==> src/rtl/find_bw_pkg.sv <==
// Shared types for the two-sided bandwidth edge finder: FSM states,
// per-edge bracket record and the Q8.8 fixed-point constant.
package find_bw_pkg;

  localparam int unsigned Q_FRAC_BITS = 8;
  localparam int unsigned FB_FREQ_W   = 16;
  localparam int unsigned FB_ACC_W    = 18;

  typedef enum logic [2:0] {
    ST_IDLE  = 3'd0,
    ST_PEAK  = 3'd1,
    ST_LEFT  = 3'd2,
    ST_RIGHT = 3'd3,
    ST_DONE  = 3'd4
  } state_e;

  typedef struct packed {
    logic [FB_FREQ_W-1:0] f1;
    logic [FB_FREQ_W-1:0] f2;
    logic [FB_ACC_W-1:0]  l1;
    logic [FB_ACC_W-1:0]  l2;
    logic                 found;
  } edge_result_t;

endpackage

==> src/rtl/find_bw_peak_search.sv <==
// Sequential argmax over a registered snapshot, one bin per cycle from index 0;
// strict compare keeps the first occurrence of a tied maximum.
module find_bw_peak_search #(
  parameter int unsigned ACCUM_WIDTH = 18,
  parameter int unsigned NUM_ACCUMS  = 24
) (
  input  logic                          clk_i,
  input  logic                          rst_i,
  input  logic                          start_i,
  input  logic [ACCUM_WIDTH-1:0]        vals_i [NUM_ACCUMS],
  output logic [$clog2(NUM_ACCUMS)-1:0] peak_idx_o,
  output logic [ACCUM_WIDTH-1:0]        peak_val_o,
  output logic                          done_c
);

  localparam int unsigned IW = $clog2(NUM_ACCUMS);
  localparam logic [IW-1:0] LAST_IDX = IW'(NUM_ACCUMS - 1);

  logic                   active_q, active_d;
  logic [IW-1:0]          idx_q, idx_d;
  logic [IW-1:0]          pidx_q, pidx_d;
  logic [ACCUM_WIDTH-1:0] pval_q, pval_d;

  always_comb begin
    active_d = active_q;
    idx_d    = idx_q;
    pidx_d   = pidx_q;
    pval_d   = pval_q;
    done_c   = active_q && (idx_q == LAST_IDX);
    if (start_i) begin
      active_d = 1'b1;
      idx_d    = '0;
    end else if (active_q) begin
      // Bin 0 seeds the running maximum unconditionally.
      if ((idx_q == '0) || ($signed(vals_i[idx_q]) > $signed(pval_q))) begin
        pidx_d = idx_q;
        pval_d = vals_i[idx_q];
      end
      if (done_c) active_d = 1'b0;
      else        idx_d    = idx_q + IW'(1);
    end
  end

  always_ff @(posedge clk_i or posedge rst_i) begin
    if (rst_i) begin
      active_q <= 1'b0;
      idx_q    <= '0;
      pidx_q   <= '0;
      pval_q   <= '0;
    end else begin
      active_q <= active_d;
      idx_q    <= idx_d;
      pidx_q   <= pidx_d;
      pval_q   <= pval_d;
    end
  end

  assign peak_idx_o = pidx_q;
  assign peak_val_o = pval_q;

endmodule

==> src/rtl/find_bw_edges.sv <==
// Finds the peak of a spectrum snapshot and the bracketing bins of the left and
// right (peak - threshold) crossings. FIND_BW_BANDWIDTH_EN adds the bw_o output.
module find_bw_edges
  import find_bw_pkg::*;
#(
  parameter int unsigned ACCUM_WIDTH    = 18,
  parameter int unsigned FREQ_BIN_WIDTH = 16,
  parameter int unsigned NUM_ACCUMS     = 24,
  parameter int unsigned THRESH_WIDTH   = 16
) (
  input  logic                                   clk_i,
  input  logic                                   rst_i,
  input  logic                                   start_i,
  input  logic [NUM_ACCUMS*ACCUM_WIDTH-1:0]      accumulator_val_i,
  input  logic [NUM_ACCUMS*FREQ_BIN_WIDTH-1:0]   freq_bin_i,
  input  logic [THRESH_WIDTH-1:0]                threshold_db_i,
  output logic [FREQ_BIN_WIDTH-1:0]              left_f1_o,
  output logic [FREQ_BIN_WIDTH-1:0]              left_f2_o,
  output logic [ACCUM_WIDTH-1:0]                 left_L1_o,
  output logic [ACCUM_WIDTH-1:0]                 left_L2_o,
  output logic [FREQ_BIN_WIDTH-1:0]              right_f1_o,
  output logic [FREQ_BIN_WIDTH-1:0]              right_f2_o,
  output logic [ACCUM_WIDTH-1:0]                 right_L1_o,
  output logic [ACCUM_WIDTH-1:0]                 right_L2_o,
  output logic [$clog2(NUM_ACCUMS)-1:0]          peak_idx_o,
  output logic [ACCUM_WIDTH-1:0]                 peak_val_o,
  output logic                                   left_found_o,
  output logic                                   right_found_o,
  output logic                                   valid_o,
`ifdef FIND_BW_BANDWIDTH_EN
  output logic [FREQ_BIN_WIDTH-1:0]              bw_o,
`endif
  output logic                                   busy_o
);

  localparam int unsigned AW = ACCUM_WIDTH;
  localparam int unsigned FW = FREQ_BIN_WIDTH;
  localparam int unsigned N  = NUM_ACCUMS;
  localparam int unsigned TW = THRESH_WIDTH;
  localparam int unsigned IW = $clog2(NUM_ACCUMS);
  localparam int unsigned LW = AW + 1;
  localparam logic [IW-1:0] LAST_IDX = IW'(N - 1);

  // The shared bracket record is sized by the package widths.
  if (AW != FB_ACC_W || FW != FB_FREQ_W || TW < Q_FRAC_BITS || TW > AW || N < 2) begin : g_bad_cfg
    $error("find_bw_edges: unsupported parameter set");
  end

  logic [AW-1:0] in_vals  [N];
  logic [FW-1:0] in_freqs [N];
  for (genvar g = 0; g < N; g++) begin : g_unpack
    assign in_vals[g]  = accumulator_val_i[g*AW +: AW];
    assign in_freqs[g] = freq_bin_i[g*FW +: FW];
  end

  state_e            state_q, state_d;
  logic [AW-1:0]     vals_q  [N];
  logic [AW-1:0]     vals_d  [N];
  logic [FW-1:0]     freqs_q [N];
  logic [FW-1:0]     freqs_d [N];
  logic [TW-1:0]     thr_q, thr_d;
  logic [IW-1:0]     cnt_q, cnt_d;
  edge_result_t      left_q, left_d, right_q, right_d;
  edge_result_t      left_out_q, left_out_d, right_out_q, right_out_d;
  logic [IW-1:0]     pidx_out_q, pidx_out_d;
  logic [AW-1:0]     pval_out_q, pval_out_d;
  logic              valid_q, valid_d, busy_q, busy_d;
`ifdef FIND_BW_BANDWIDTH_EN
  logic [FW-1:0]     bw_q, bw_d;
`endif

  logic              ps_start_c, ps_done_c;
  logic [IW-1:0]     ps_idx;
  logic [AW-1:0]     ps_val;
  logic signed [LW-1:0] level_c;
  logic [IW-1:0]     li_c, li_up_c, ri_c, ri_dn_c;

  find_bw_peak_search #(
    .ACCUM_WIDTH (AW),
    .NUM_ACCUMS  (N)
  ) u_peak (
    .clk_i      (clk_i),
    .rst_i      (rst_i),
    .start_i    (ps_start_c),
    .vals_i     (vals_q),
    .peak_idx_o (ps_idx),
    .peak_val_o (ps_val),
    .done_c     (ps_done_c)
  );

  // One extra bit so a deep threshold below a low peak cannot wrap.
  assign level_c = $signed({ps_val[AW-1], ps_val}) - $signed({{(LW-TW){1'b0}}, thr_q});
  assign li_c    = ps_idx - cnt_q - IW'(1);
  assign li_up_c = li_c + IW'(1);
  assign ri_c    = ps_idx + cnt_q + IW'(1);
  assign ri_dn_c = ri_c - IW'(1);

  function automatic logic below(input logic [AW-1:0] v, input logic signed [LW-1:0] lvl);
    return $signed({v[AW-1], v}) < lvl;
  endfunction

  function automatic edge_result_t mk_res(input logic [FW-1:0] f1, input logic [FW-1:0] f2,
                                          input logic [AW-1:0] l1, input logic [AW-1:0] l2,
                                          input logic found);
    edge_result_t r;
    r.f1 = f1; r.f2 = f2; r.l1 = l1; r.l2 = l2; r.found = found;
    return r;
  endfunction

  always_comb begin
    state_d     = state_q;
    vals_d      = vals_q;
    freqs_d     = freqs_q;
    thr_d       = thr_q;
    cnt_d       = cnt_q;
    left_d      = left_q;
    right_d     = right_q;
    left_out_d  = left_out_q;
    right_out_d = right_out_q;
    pidx_out_d  = pidx_out_q;
    pval_out_d  = pval_out_q;
    valid_d     = 1'b0;
    ps_start_c  = 1'b0;
`ifdef FIND_BW_BANDWIDTH_EN
    bw_d        = bw_q;
`endif
    case (state_q)
      ST_IDLE: begin
        if (start_i) begin
          ps_start_c = 1'b1;
          vals_d     = in_vals;
          freqs_d    = in_freqs;
          thr_d      = threshold_db_i;
          state_d    = ST_PEAK;
        end
      end
      ST_PEAK: begin
        if (ps_done_c) begin
          cnt_d   = '0;
          state_d = ST_LEFT;
        end
      end
      ST_LEFT: begin
        if (ps_idx == '0) begin
          left_d  = mk_res(freqs_q[0], freqs_q[0], vals_q[0], vals_q[0], 1'b0);
          cnt_d   = '0;
          state_d = ST_RIGHT;
        end else if (below(vals_q[li_c], level_c)) begin
          left_d  = mk_res(freqs_q[li_c], freqs_q[li_up_c], vals_q[li_c], vals_q[li_up_c], 1'b1);
          cnt_d   = '0;
          state_d = ST_RIGHT;
        end else if (li_c == '0) begin
          left_d  = mk_res(freqs_q[0], freqs_q[0], vals_q[0], vals_q[0], 1'b0);
          cnt_d   = '0;
          state_d = ST_RIGHT;
        end else begin
          cnt_d = cnt_q + IW'(1);
        end
      end
      ST_RIGHT: begin
        if (ps_idx == LAST_IDX) begin
          right_d = mk_res(freqs_q[LAST_IDX], freqs_q[LAST_IDX], vals_q[LAST_IDX], vals_q[LAST_IDX], 1'b0);
          state_d = ST_DONE;
        end else if (below(vals_q[ri_c], level_c)) begin
          right_d = mk_res(freqs_q[ri_dn_c], freqs_q[ri_c], vals_q[ri_dn_c], vals_q[ri_c], 1'b1);
          state_d = ST_DONE;
        end else if (ri_c == LAST_IDX) begin
          right_d = mk_res(freqs_q[LAST_IDX], freqs_q[LAST_IDX], vals_q[LAST_IDX], vals_q[LAST_IDX], 1'b0);
          state_d = ST_DONE;
        end else begin
          cnt_d = cnt_q + IW'(1);
        end
      end
      ST_DONE: begin
        left_out_d  = left_q;
        right_out_d = right_q;
        pidx_out_d  = ps_idx;
        pval_out_d  = ps_val;
        valid_d     = 1'b1;
`ifdef FIND_BW_BANDWIDTH_EN
        bw_d        = (right_q.f2 >= left_q.f1) ? (right_q.f2 - left_q.f1) : '0;
`endif
        state_d     = ST_IDLE;
      end
      default: state_d = ST_IDLE;
    endcase
    busy_d = (state_d != ST_IDLE);
  end

  always_ff @(posedge clk_i or posedge rst_i) begin
    if (rst_i) begin
      state_q     <= ST_IDLE;
      vals_q      <= '{default: '0};
      freqs_q     <= '{default: '0};
      thr_q       <= '0;
      cnt_q       <= '0;
      left_q      <= '0;
      right_q     <= '0;
      left_out_q  <= '0;
      right_out_q <= '0;
      pidx_out_q  <= '0;
      pval_out_q  <= '0;
      valid_q     <= 1'b0;
      busy_q      <= 1'b0;
`ifdef FIND_BW_BANDWIDTH_EN
      bw_q        <= '0;
`endif
    end else begin
      state_q     <= state_d;
      vals_q      <= vals_d;
      freqs_q     <= freqs_d;
      thr_q       <= thr_d;
      cnt_q       <= cnt_d;
      left_q      <= left_d;
      right_q     <= right_d;
      left_out_q  <= left_out_d;
      right_out_q <= right_out_d;
      pidx_out_q  <= pidx_out_d;
      pval_out_q  <= pval_out_d;
      valid_q     <= valid_d;
      busy_q      <= busy_d;
`ifdef FIND_BW_BANDWIDTH_EN
      bw_q        <= bw_d;
`endif
    end
  end

  assign left_f1_o     = left_out_q.f1;
  assign left_f2_o     = left_out_q.f2;
  assign left_L1_o     = left_out_q.l1;
  assign left_L2_o     = left_out_q.l2;
  assign left_found_o  = left_out_q.found;
  assign right_f1_o    = right_out_q.f1;
  assign right_f2_o    = right_out_q.f2;
  assign right_L1_o    = right_out_q.l1;
  assign right_L2_o    = right_out_q.l2;
  assign right_found_o = right_out_q.found;
  assign peak_idx_o    = pidx_out_q;
  assign peak_val_o    = pval_out_q;
  assign valid_o       = valid_q;
  assign busy_o        = busy_q;
`ifdef FIND_BW_BANDWIDTH_EN
  assign bw_o          = bw_q;
`endif

endmodule

==> config.mk <==
export PLATFORM = asap7
export DESIGN_NAME = find_bw_edges
export DESIGN_NICKNAME = d
export VERILOG_FILES = /design/src/rtl/find_bw_pkg.sv /design/src/rtl/find_bw_peak_search.sv /design/src/rtl/find_bw_edges.sv
export SDC_FILE = /design/constraint.sdc
export NUM_CORES = 2
export LEC_CHECK = 0
export BUFFER_PORTS_ARGS = -buffer_cell BUFx2_ASAP7_75t_R
export CAP_MARGIN = 20
export CORE_ASPECT_RATIO = 1.1
export CORE_UTILIZATION = 30
export CORNER = TC
export DETAILED_ROUTE_END_ITERATION = 8
export GPL_ROUTABILITY_DRIVEN = 0
export PLACE_DENSITY_LB_ADDON = 0.1
export SLEW_MARGIN = 0
export SYNTH_ARGS = -nofsm -noshare
export SYNTH_HDL_FRONTEND = slang
export SYNTH_SLANG_ARGS = --single-unit
export TNS_END_PERCENT = 100
==> constraint.sdc <==
# times in ps, capacitances in fF
create_clock -name clk_i -period 3250 [get_ports clk_i]
set_clock_uncertainty 15 [all_clocks]
set_input_delay 0 -clock clk_i [delete_from_list [all_inputs] [get_ports clk_i]]
set_output_delay 0 -clock clk_i [all_outputs]
set_load 2 [all_outputs]
Word-level counts from Yosys, hierarchy flattened
Cells that the tools add are included.
Storage, ports and cells
  register bits after elaboration: 1170
  bits of input ports: 835
  word-level logic and storage cells: 190
Operators by class
  add/subtract/negate cells: 9
  $lt $le $gt $ge: 8
  eq/ne operators: 12
  muxes and demuxes: 59
  bitwise gates (word level): 6
  reductions and logical operators: 17
Operator list (count)
  $bmux W18 S5: 5
  $mux W69: 6
  $bmux W16 S5: 4
  $mux W18: 10
  $mux W16: 8
  $mux W5: 10
  $lt A18 B19 Y1: 2
  $ge A6 B6 Y1 const B: 5
  $not A5 Y6: 5
  $mux W3: 8
  $add A5 B1 Y5 const B: 4
  $sub A18 B17 Y19: 1
  $gt A18 B18 Y1: 1
  $eq A5 B5 Y1 const B: 3
  $logic_not A5 Y1: 3
  $pmux W5 S3: 1
  $pmux W3 S4: 1
  $reduce_bool A3 Y1: 4
  $ne A2 B2 Y1 const B: 5
  $sub A5 B1 Y5 const B: 2
  $reduce_and A2 Y1: 4
  $eq A3 B2 Y1 const B: 2
  $mux W1: 6
  $add A5 B5 Y5: 1
  10 further kinds: 10

Longest topological paths before layout
  depth after elaboration: 11
  depth in mapped cells: 21
  gate-level depth less buffers: 16

Hierarchy
From an unflattened synthesis, not the netlist that was laid out.
Second synthesis, totals
  cell total of the unflattened synthesis: 10610
  area total of the unflattened synthesis: 1306.033 µm²
Modules (own cells, without submodules)
  find_bw_edges: instances 1, cells each 9474, area each 1187.701 µm², sequential area each 432.530 µm²
  find_bw_peak_search: instances 1, cells each 1136, area each 118.331 µm², sequential area each 10.993 µm²

Least setup slack after synthesis
Ideal clock, no wire load.
  path kind: reg-to-reg
  from: reg cnt_q[1]
  to: reg right_q[13] (netlist name)
  library setup time: 21.3 ps
  arrival: 695.6 ps
  required time: 3213.7 ps
  path slack: 2518.1 ps
  cell stages (with the launch flop): 19
  buffers on the path: 7
  path through: DFFASRHQNx1 -> INVx1 -> FAx1 -> BUFx2 -> BUFx2 -> BUFx2 -> BUFx2 -> BUFx2 -> AOI211x1 -> OR3x1 -> AND2x2 -> XOR2x2 -> AND5x1 -> OA211x2 -> NOR2x2 -> OAI22x1 -> BUFx6f -> BUFx4f -> AO221x1
Between the ends
  word-level cells in the longest chain between the ends: 9
  elaborated cells between the ends (all ways): 12
RTL lines
  start: declaration: line find_bw_edges.sv:62  | logic [IW-1:0] cnt_q, cnt_d;
  start signal: assignment: line find_bw_edges.sv:213  | cnt_q <= cnt_d;
  $add A5 B5 Y5 *: line find_bw_edges.sv:95  | assign ri_c = ps_idx + cnt_q + IW'(1);
  $add A5 B1 Y5 *: line find_bw_edges.sv:95
  $not A5 Y6 (implied by the code): line find_bw_edges.sv:164, find_bw_edges.sv:165
  $bmux W18 S5: line find_bw_edges.sv:164, find_bw_edges.sv:165
  $mux W18 (implied by the code) (2 in series): line find_bw_edges.sv:164, find_bw_edges.sv:165
  $lt A18 B19 Y1: line find_bw_edges.sv:99  | return $signed({v[AW-1], v}) < lvl;
  $reduce_bool A3 Y1 (no line) / $mux W69 (equally long branches)
  $reduce_and A2 Y1 (no line) / $mux W69 (equally long branches)
  end signal: assignment: line find_bw_edges.sv:215  | right_q <= right_d;
  end: declaration: line find_bw_edges.sv:63  | edge_result_t left_q, left_d, right_q, right_d;
Every way passes the cells marked *; elsewhere a longest branch is shown, timed or not. The select of a mux whose other input is x is not followed.
A chain may end at the register's enable or synchronous reset.

Final worst setup path
  from: reg cnt_q[1]
  to: reg right_q[62] (netlist name)
Between the ends
  word-level cells in the longest chain between the ends: 9
  elaborated cells between the ends (all ways): 17
RTL lines (line)
  $add A5 B5 Y5 *: find_bw_edges.sv:95
  $add A5 B1 Y5 *: find_bw_edges.sv:95
  $not A5 Y6 (implied by the code) / $sub A5 B1 Y5 (equally long branches): find_bw_edges.sv:164, find_bw_edges.sv:96
  $bmux W18 S5 / $not A5 Y6 (equally long branches): find_bw_edges.sv:164, find_bw_edges.sv:165
  $mux W18 (implied by the code) / $bmux W16 S5 (equally long branches): find_bw_edges.sv:164, find_bw_edges.sv:165
  $mux W18 (implied by the code) / $mux W16 (equally long branches): find_bw_edges.sv:164, find_bw_edges.sv:165
  $lt A18 B19 Y1 / $mux W16 (equally long branches): find_bw_edges.sv:99, find_bw_edges.sv:165
  $reduce_bool A3 Y1 (no line) / $mux W69 (equally long branches)
  $reduce_and A2 Y1 (no line) / $mux W69 (equally long branches)
Marks and branches as above.

==> reports/qor.csv <==
stage,metric,value,unit
status,outcome,finished with violations,
status,violations,"negative hold slack, max-slew violations",
worst_setup_path,crit_top_cell,OA211x2,
worst_setup_path,worstPathArrival,1461,ps
clock_network,numCtsBuffers,80,
drt,ant_nets,0,
layout,diodes,0,
drt,drc,0,
synth,synth.distinct_cells,43,
synth,avgSynthCellArea,0.1250,sq um
worst_setup_path,cp_max_fo,71,
drt,drt_iter0_drc,3481,
clock_network,hold_buffers,2524,
worst_setup_path,required,3337,ps
synth,syn_inst,10370,
die,die_h,70.94,um
layout,mostFrequentLayoutCells,"6561 x BUFx2, 1759 x NAND2x1, 1197 x OA21x2, 1170 x DFFASRHQNx1, 1170 x TIEHIx1",
layout,drive_gt1_share,60.49,%
synth,synth-compound-area-share,29.58,%
place,io_buffers,997,
grt,grt_max_degree,203,
timing,slew_headroom,-59.68,%
timing,max_freq,0.7280,GHz
synth,ys.warnings.count,1,
worst_setup_path,critPathSlowestCell,INVx3,
timing,fin_tns_setup,0,ps
clock_network,cts_sinks,1170,
worst_setup_path,max_stage_delay,115,ps
layout,seq_area,443.5,sq um
drt,wl_per_cell,3.653,um
hold_path,hold_path_class,input pin to flip-flop,
drt,drt-total-wl,66430,um
timing,rsz0062_at_grt,false,
drt,wl_m4,9246,um
timing,whs,-34.76,ps
timing,hold_viol,248,
synth,synth_adder_area_share,0.3003,%
die,io_pins,998,
grt,grt_pass1_vias,105700,
drt,drt-m2-wl,24650,um
grt,grt_pass1_wl,82070,um
clock_network,clock_latency,131,ps
place,dp_hpwl,46150,um
timing,fin_crit_sh,42.27,%
worst_setup_path,crit_path_start_kind,flip-flop,
drt,drtPass1Iterations,5,
synth,synth_xor_area_share,1.076,%
layout,multiInputGateArea,750.8,sq um
timing,fin_ws,1876,ps
layout,fin_cells,18190,
clock_network,cts_setup_buffers,0,
layout,layout_commonest_cell,BUFx2,
synth,ys_seq_elements,1170,
die,start_util,30.06,%
clock_network,clock_path_buffers,4,
synth,async_flop_share,100.0,%
grt,overflow,0,
grt,grtUsageTotal,15.55,%
synth,synth_comb_area_leader,compound AO/OA/AOI/OAI gates,
clock_network,cts_tree,built,
worst_setup_path,worst-path-buf-inv,6,
clock_network,cts-htree-levels,3,
layout,fillCellCount,21830,
timing,period_needed,1374,ps
drt,vias,141300,
drt,m3_length,30090,um
clock_network,clockRootBuffer,BUFx16f,
layout,final_nets,18200,
worst_setup_path,worst-setup-path-type,flip-flop to flip-flop,
worst_setup_path,crit_chain,"INVx1, FAx1, BUFx6f, INVx3, BUFx3, BUFx16f, OA211x2, OR3x1, AO32x1, AO21x1, XOR2x2, AND5x1, OA211x2, OA211x2, NOR2x2, OAI22x1, BUFx3, AO221x1",
worst_setup_path,crit_path_end_kind,flip-flop,
place,dp.cells,12470,
die,die_x,64.68,um
synth,seq_area_frac_synth,34.21,%
timing,tightestPinTransition,511.0,ps
die,dieArea,4588,sq um
place,dp_slack,2009,ps
timing,setup_viol,0,
clock_network,clk_pin_slew,20,ps
flow_run,cap_violations,0,
synth,yosys.area_share.simple,26.96,%
worst_setup_path,cp_top_family,buffers and inverters,
synth,ys.flop_type,DFFASRHQNx1,
layout,area_delta_synth_final,42.16,%
timing,slew_viol_final,331,
drt,vias_per_cell,7.772,
die,rows,255,
layout,fin_util,42.73,%
synth,synth_area,1296,sq um
die,fp.coreArea,4313,sq um
==> worst paths after layout <==
check                                        from                         to  slack, ps  depth (start not counted)
max reg2reg                  cnt_q[1]$_DFFE_PP0P_    right_q[62]$_DFFE_PP0P_       1876                         18
max                          cnt_q[1]$_DFFE_PP0P_    right_q[62]$_DFFE_PP0P_       1876                         18
min                             threshold_db_i[5]       thr_q[5]$_DFFE_PP0P_        -35                          7
min reg2reg                left_q[64]$_DFFE_PP0P_     left_q[64]$_DFFE_PP0P_         51                          1
min in group asynchronous                   rst_i  right_f2_o[7]$_DFFE_PP0P_         33                         10
max in group asynchronous                   rst_i    vals_q[219]$_DFFE_PP0P_       2667                         14
==> final cells by class <==
cell class	count	area share (%)
flip-flops and latches	1170	24.07
well taps	767	1.214
multi-input cells	7550	40.74
clock buffers	111	2.125
clock inverters	30	0.2247
inverters	671	1.604
repair buffers	6717	27.25
tie cells	1170	2.777
==> sequential cells by signal, summed over array words and instances (netlist names), 18 cells and up <==
name	count
peak_val_o	18
u_peak.peak_val_o	18
vals_q	432
right_L1_o	18
right_L2_o	18
left_q	69
left_L1_o	18
freqs_q	384
right_q	69
left_L2_o	18
==> stage by stage <==
step,hold WS (ps),cell area [sq um]
after global routing,-40.99,1843
after CTS,-115.9,1614
after floorplan,-9.133,1347
after global placement,7.222,1387
after detailed placement,3.770,1387
final,-34.76,1843
==> tightest hold or removal path, stage by stage <==
cell and delay [ps]:
BUFx2 15, BUFx2 17, BUFx2 17, OR2x2 22, BUFx2 18, OA21x2 15
BUFx2 17
==> layer usage <==
metal	GRT usage (%)	share of wire [%]
M7	0.01671	0.048
M6	0.1549	0.12
M5	3.507	3.5
M4	8.689	14
M3	28.38	45
M2	36.14	37
==> cell usage after synthesis, types with 31 or more instances <==
library cell	n	share of area, %
AND2x2	708	4.8
OA211x2	1097	9.9
BUFx3	43	0.29
BUFx2	921	5.2
XNOR2x2	69	0.85
NAND2x1	1759	12
OR5x1	41	0.37
AO221x1	85	0.96
OAI21x1	54	0.49
AO21x1	600	4.0
AOI211x1	47	0.63
NOR2x1	92	0.62
AND4x1	42	0.33
OAI22x1	31	0.35
AOI22x1	31	0.35
OA21x2	1197	9.4
AO32x1	59	0.53
INVx1	671	2.3
DFFASRHQNx1	1170	34
AOI21x1	193	1.7
AND3x1	288	1.9
OR3x1	499	3.4
OR2x2	487	3.3
==> kinds of logic (layout without fill, tap and decap cells) <==
| family | Yosys count | in the layout |
|---|---|---|
| simple gates | 3957 | 3957 |
| other cells | 1 | 1170 |
| fa+ha+maj | 28 | 28 |
| buf+inv | 1649 | 7529 |
| flops | 1170 | 1170 |
| compound gates | 3478 | 3478 |
| xor+xnor | 87 | 87 |
Power is not shown: default switching activity piles up to over one toggle a cycle in this logic, so the estimate is an artifact.
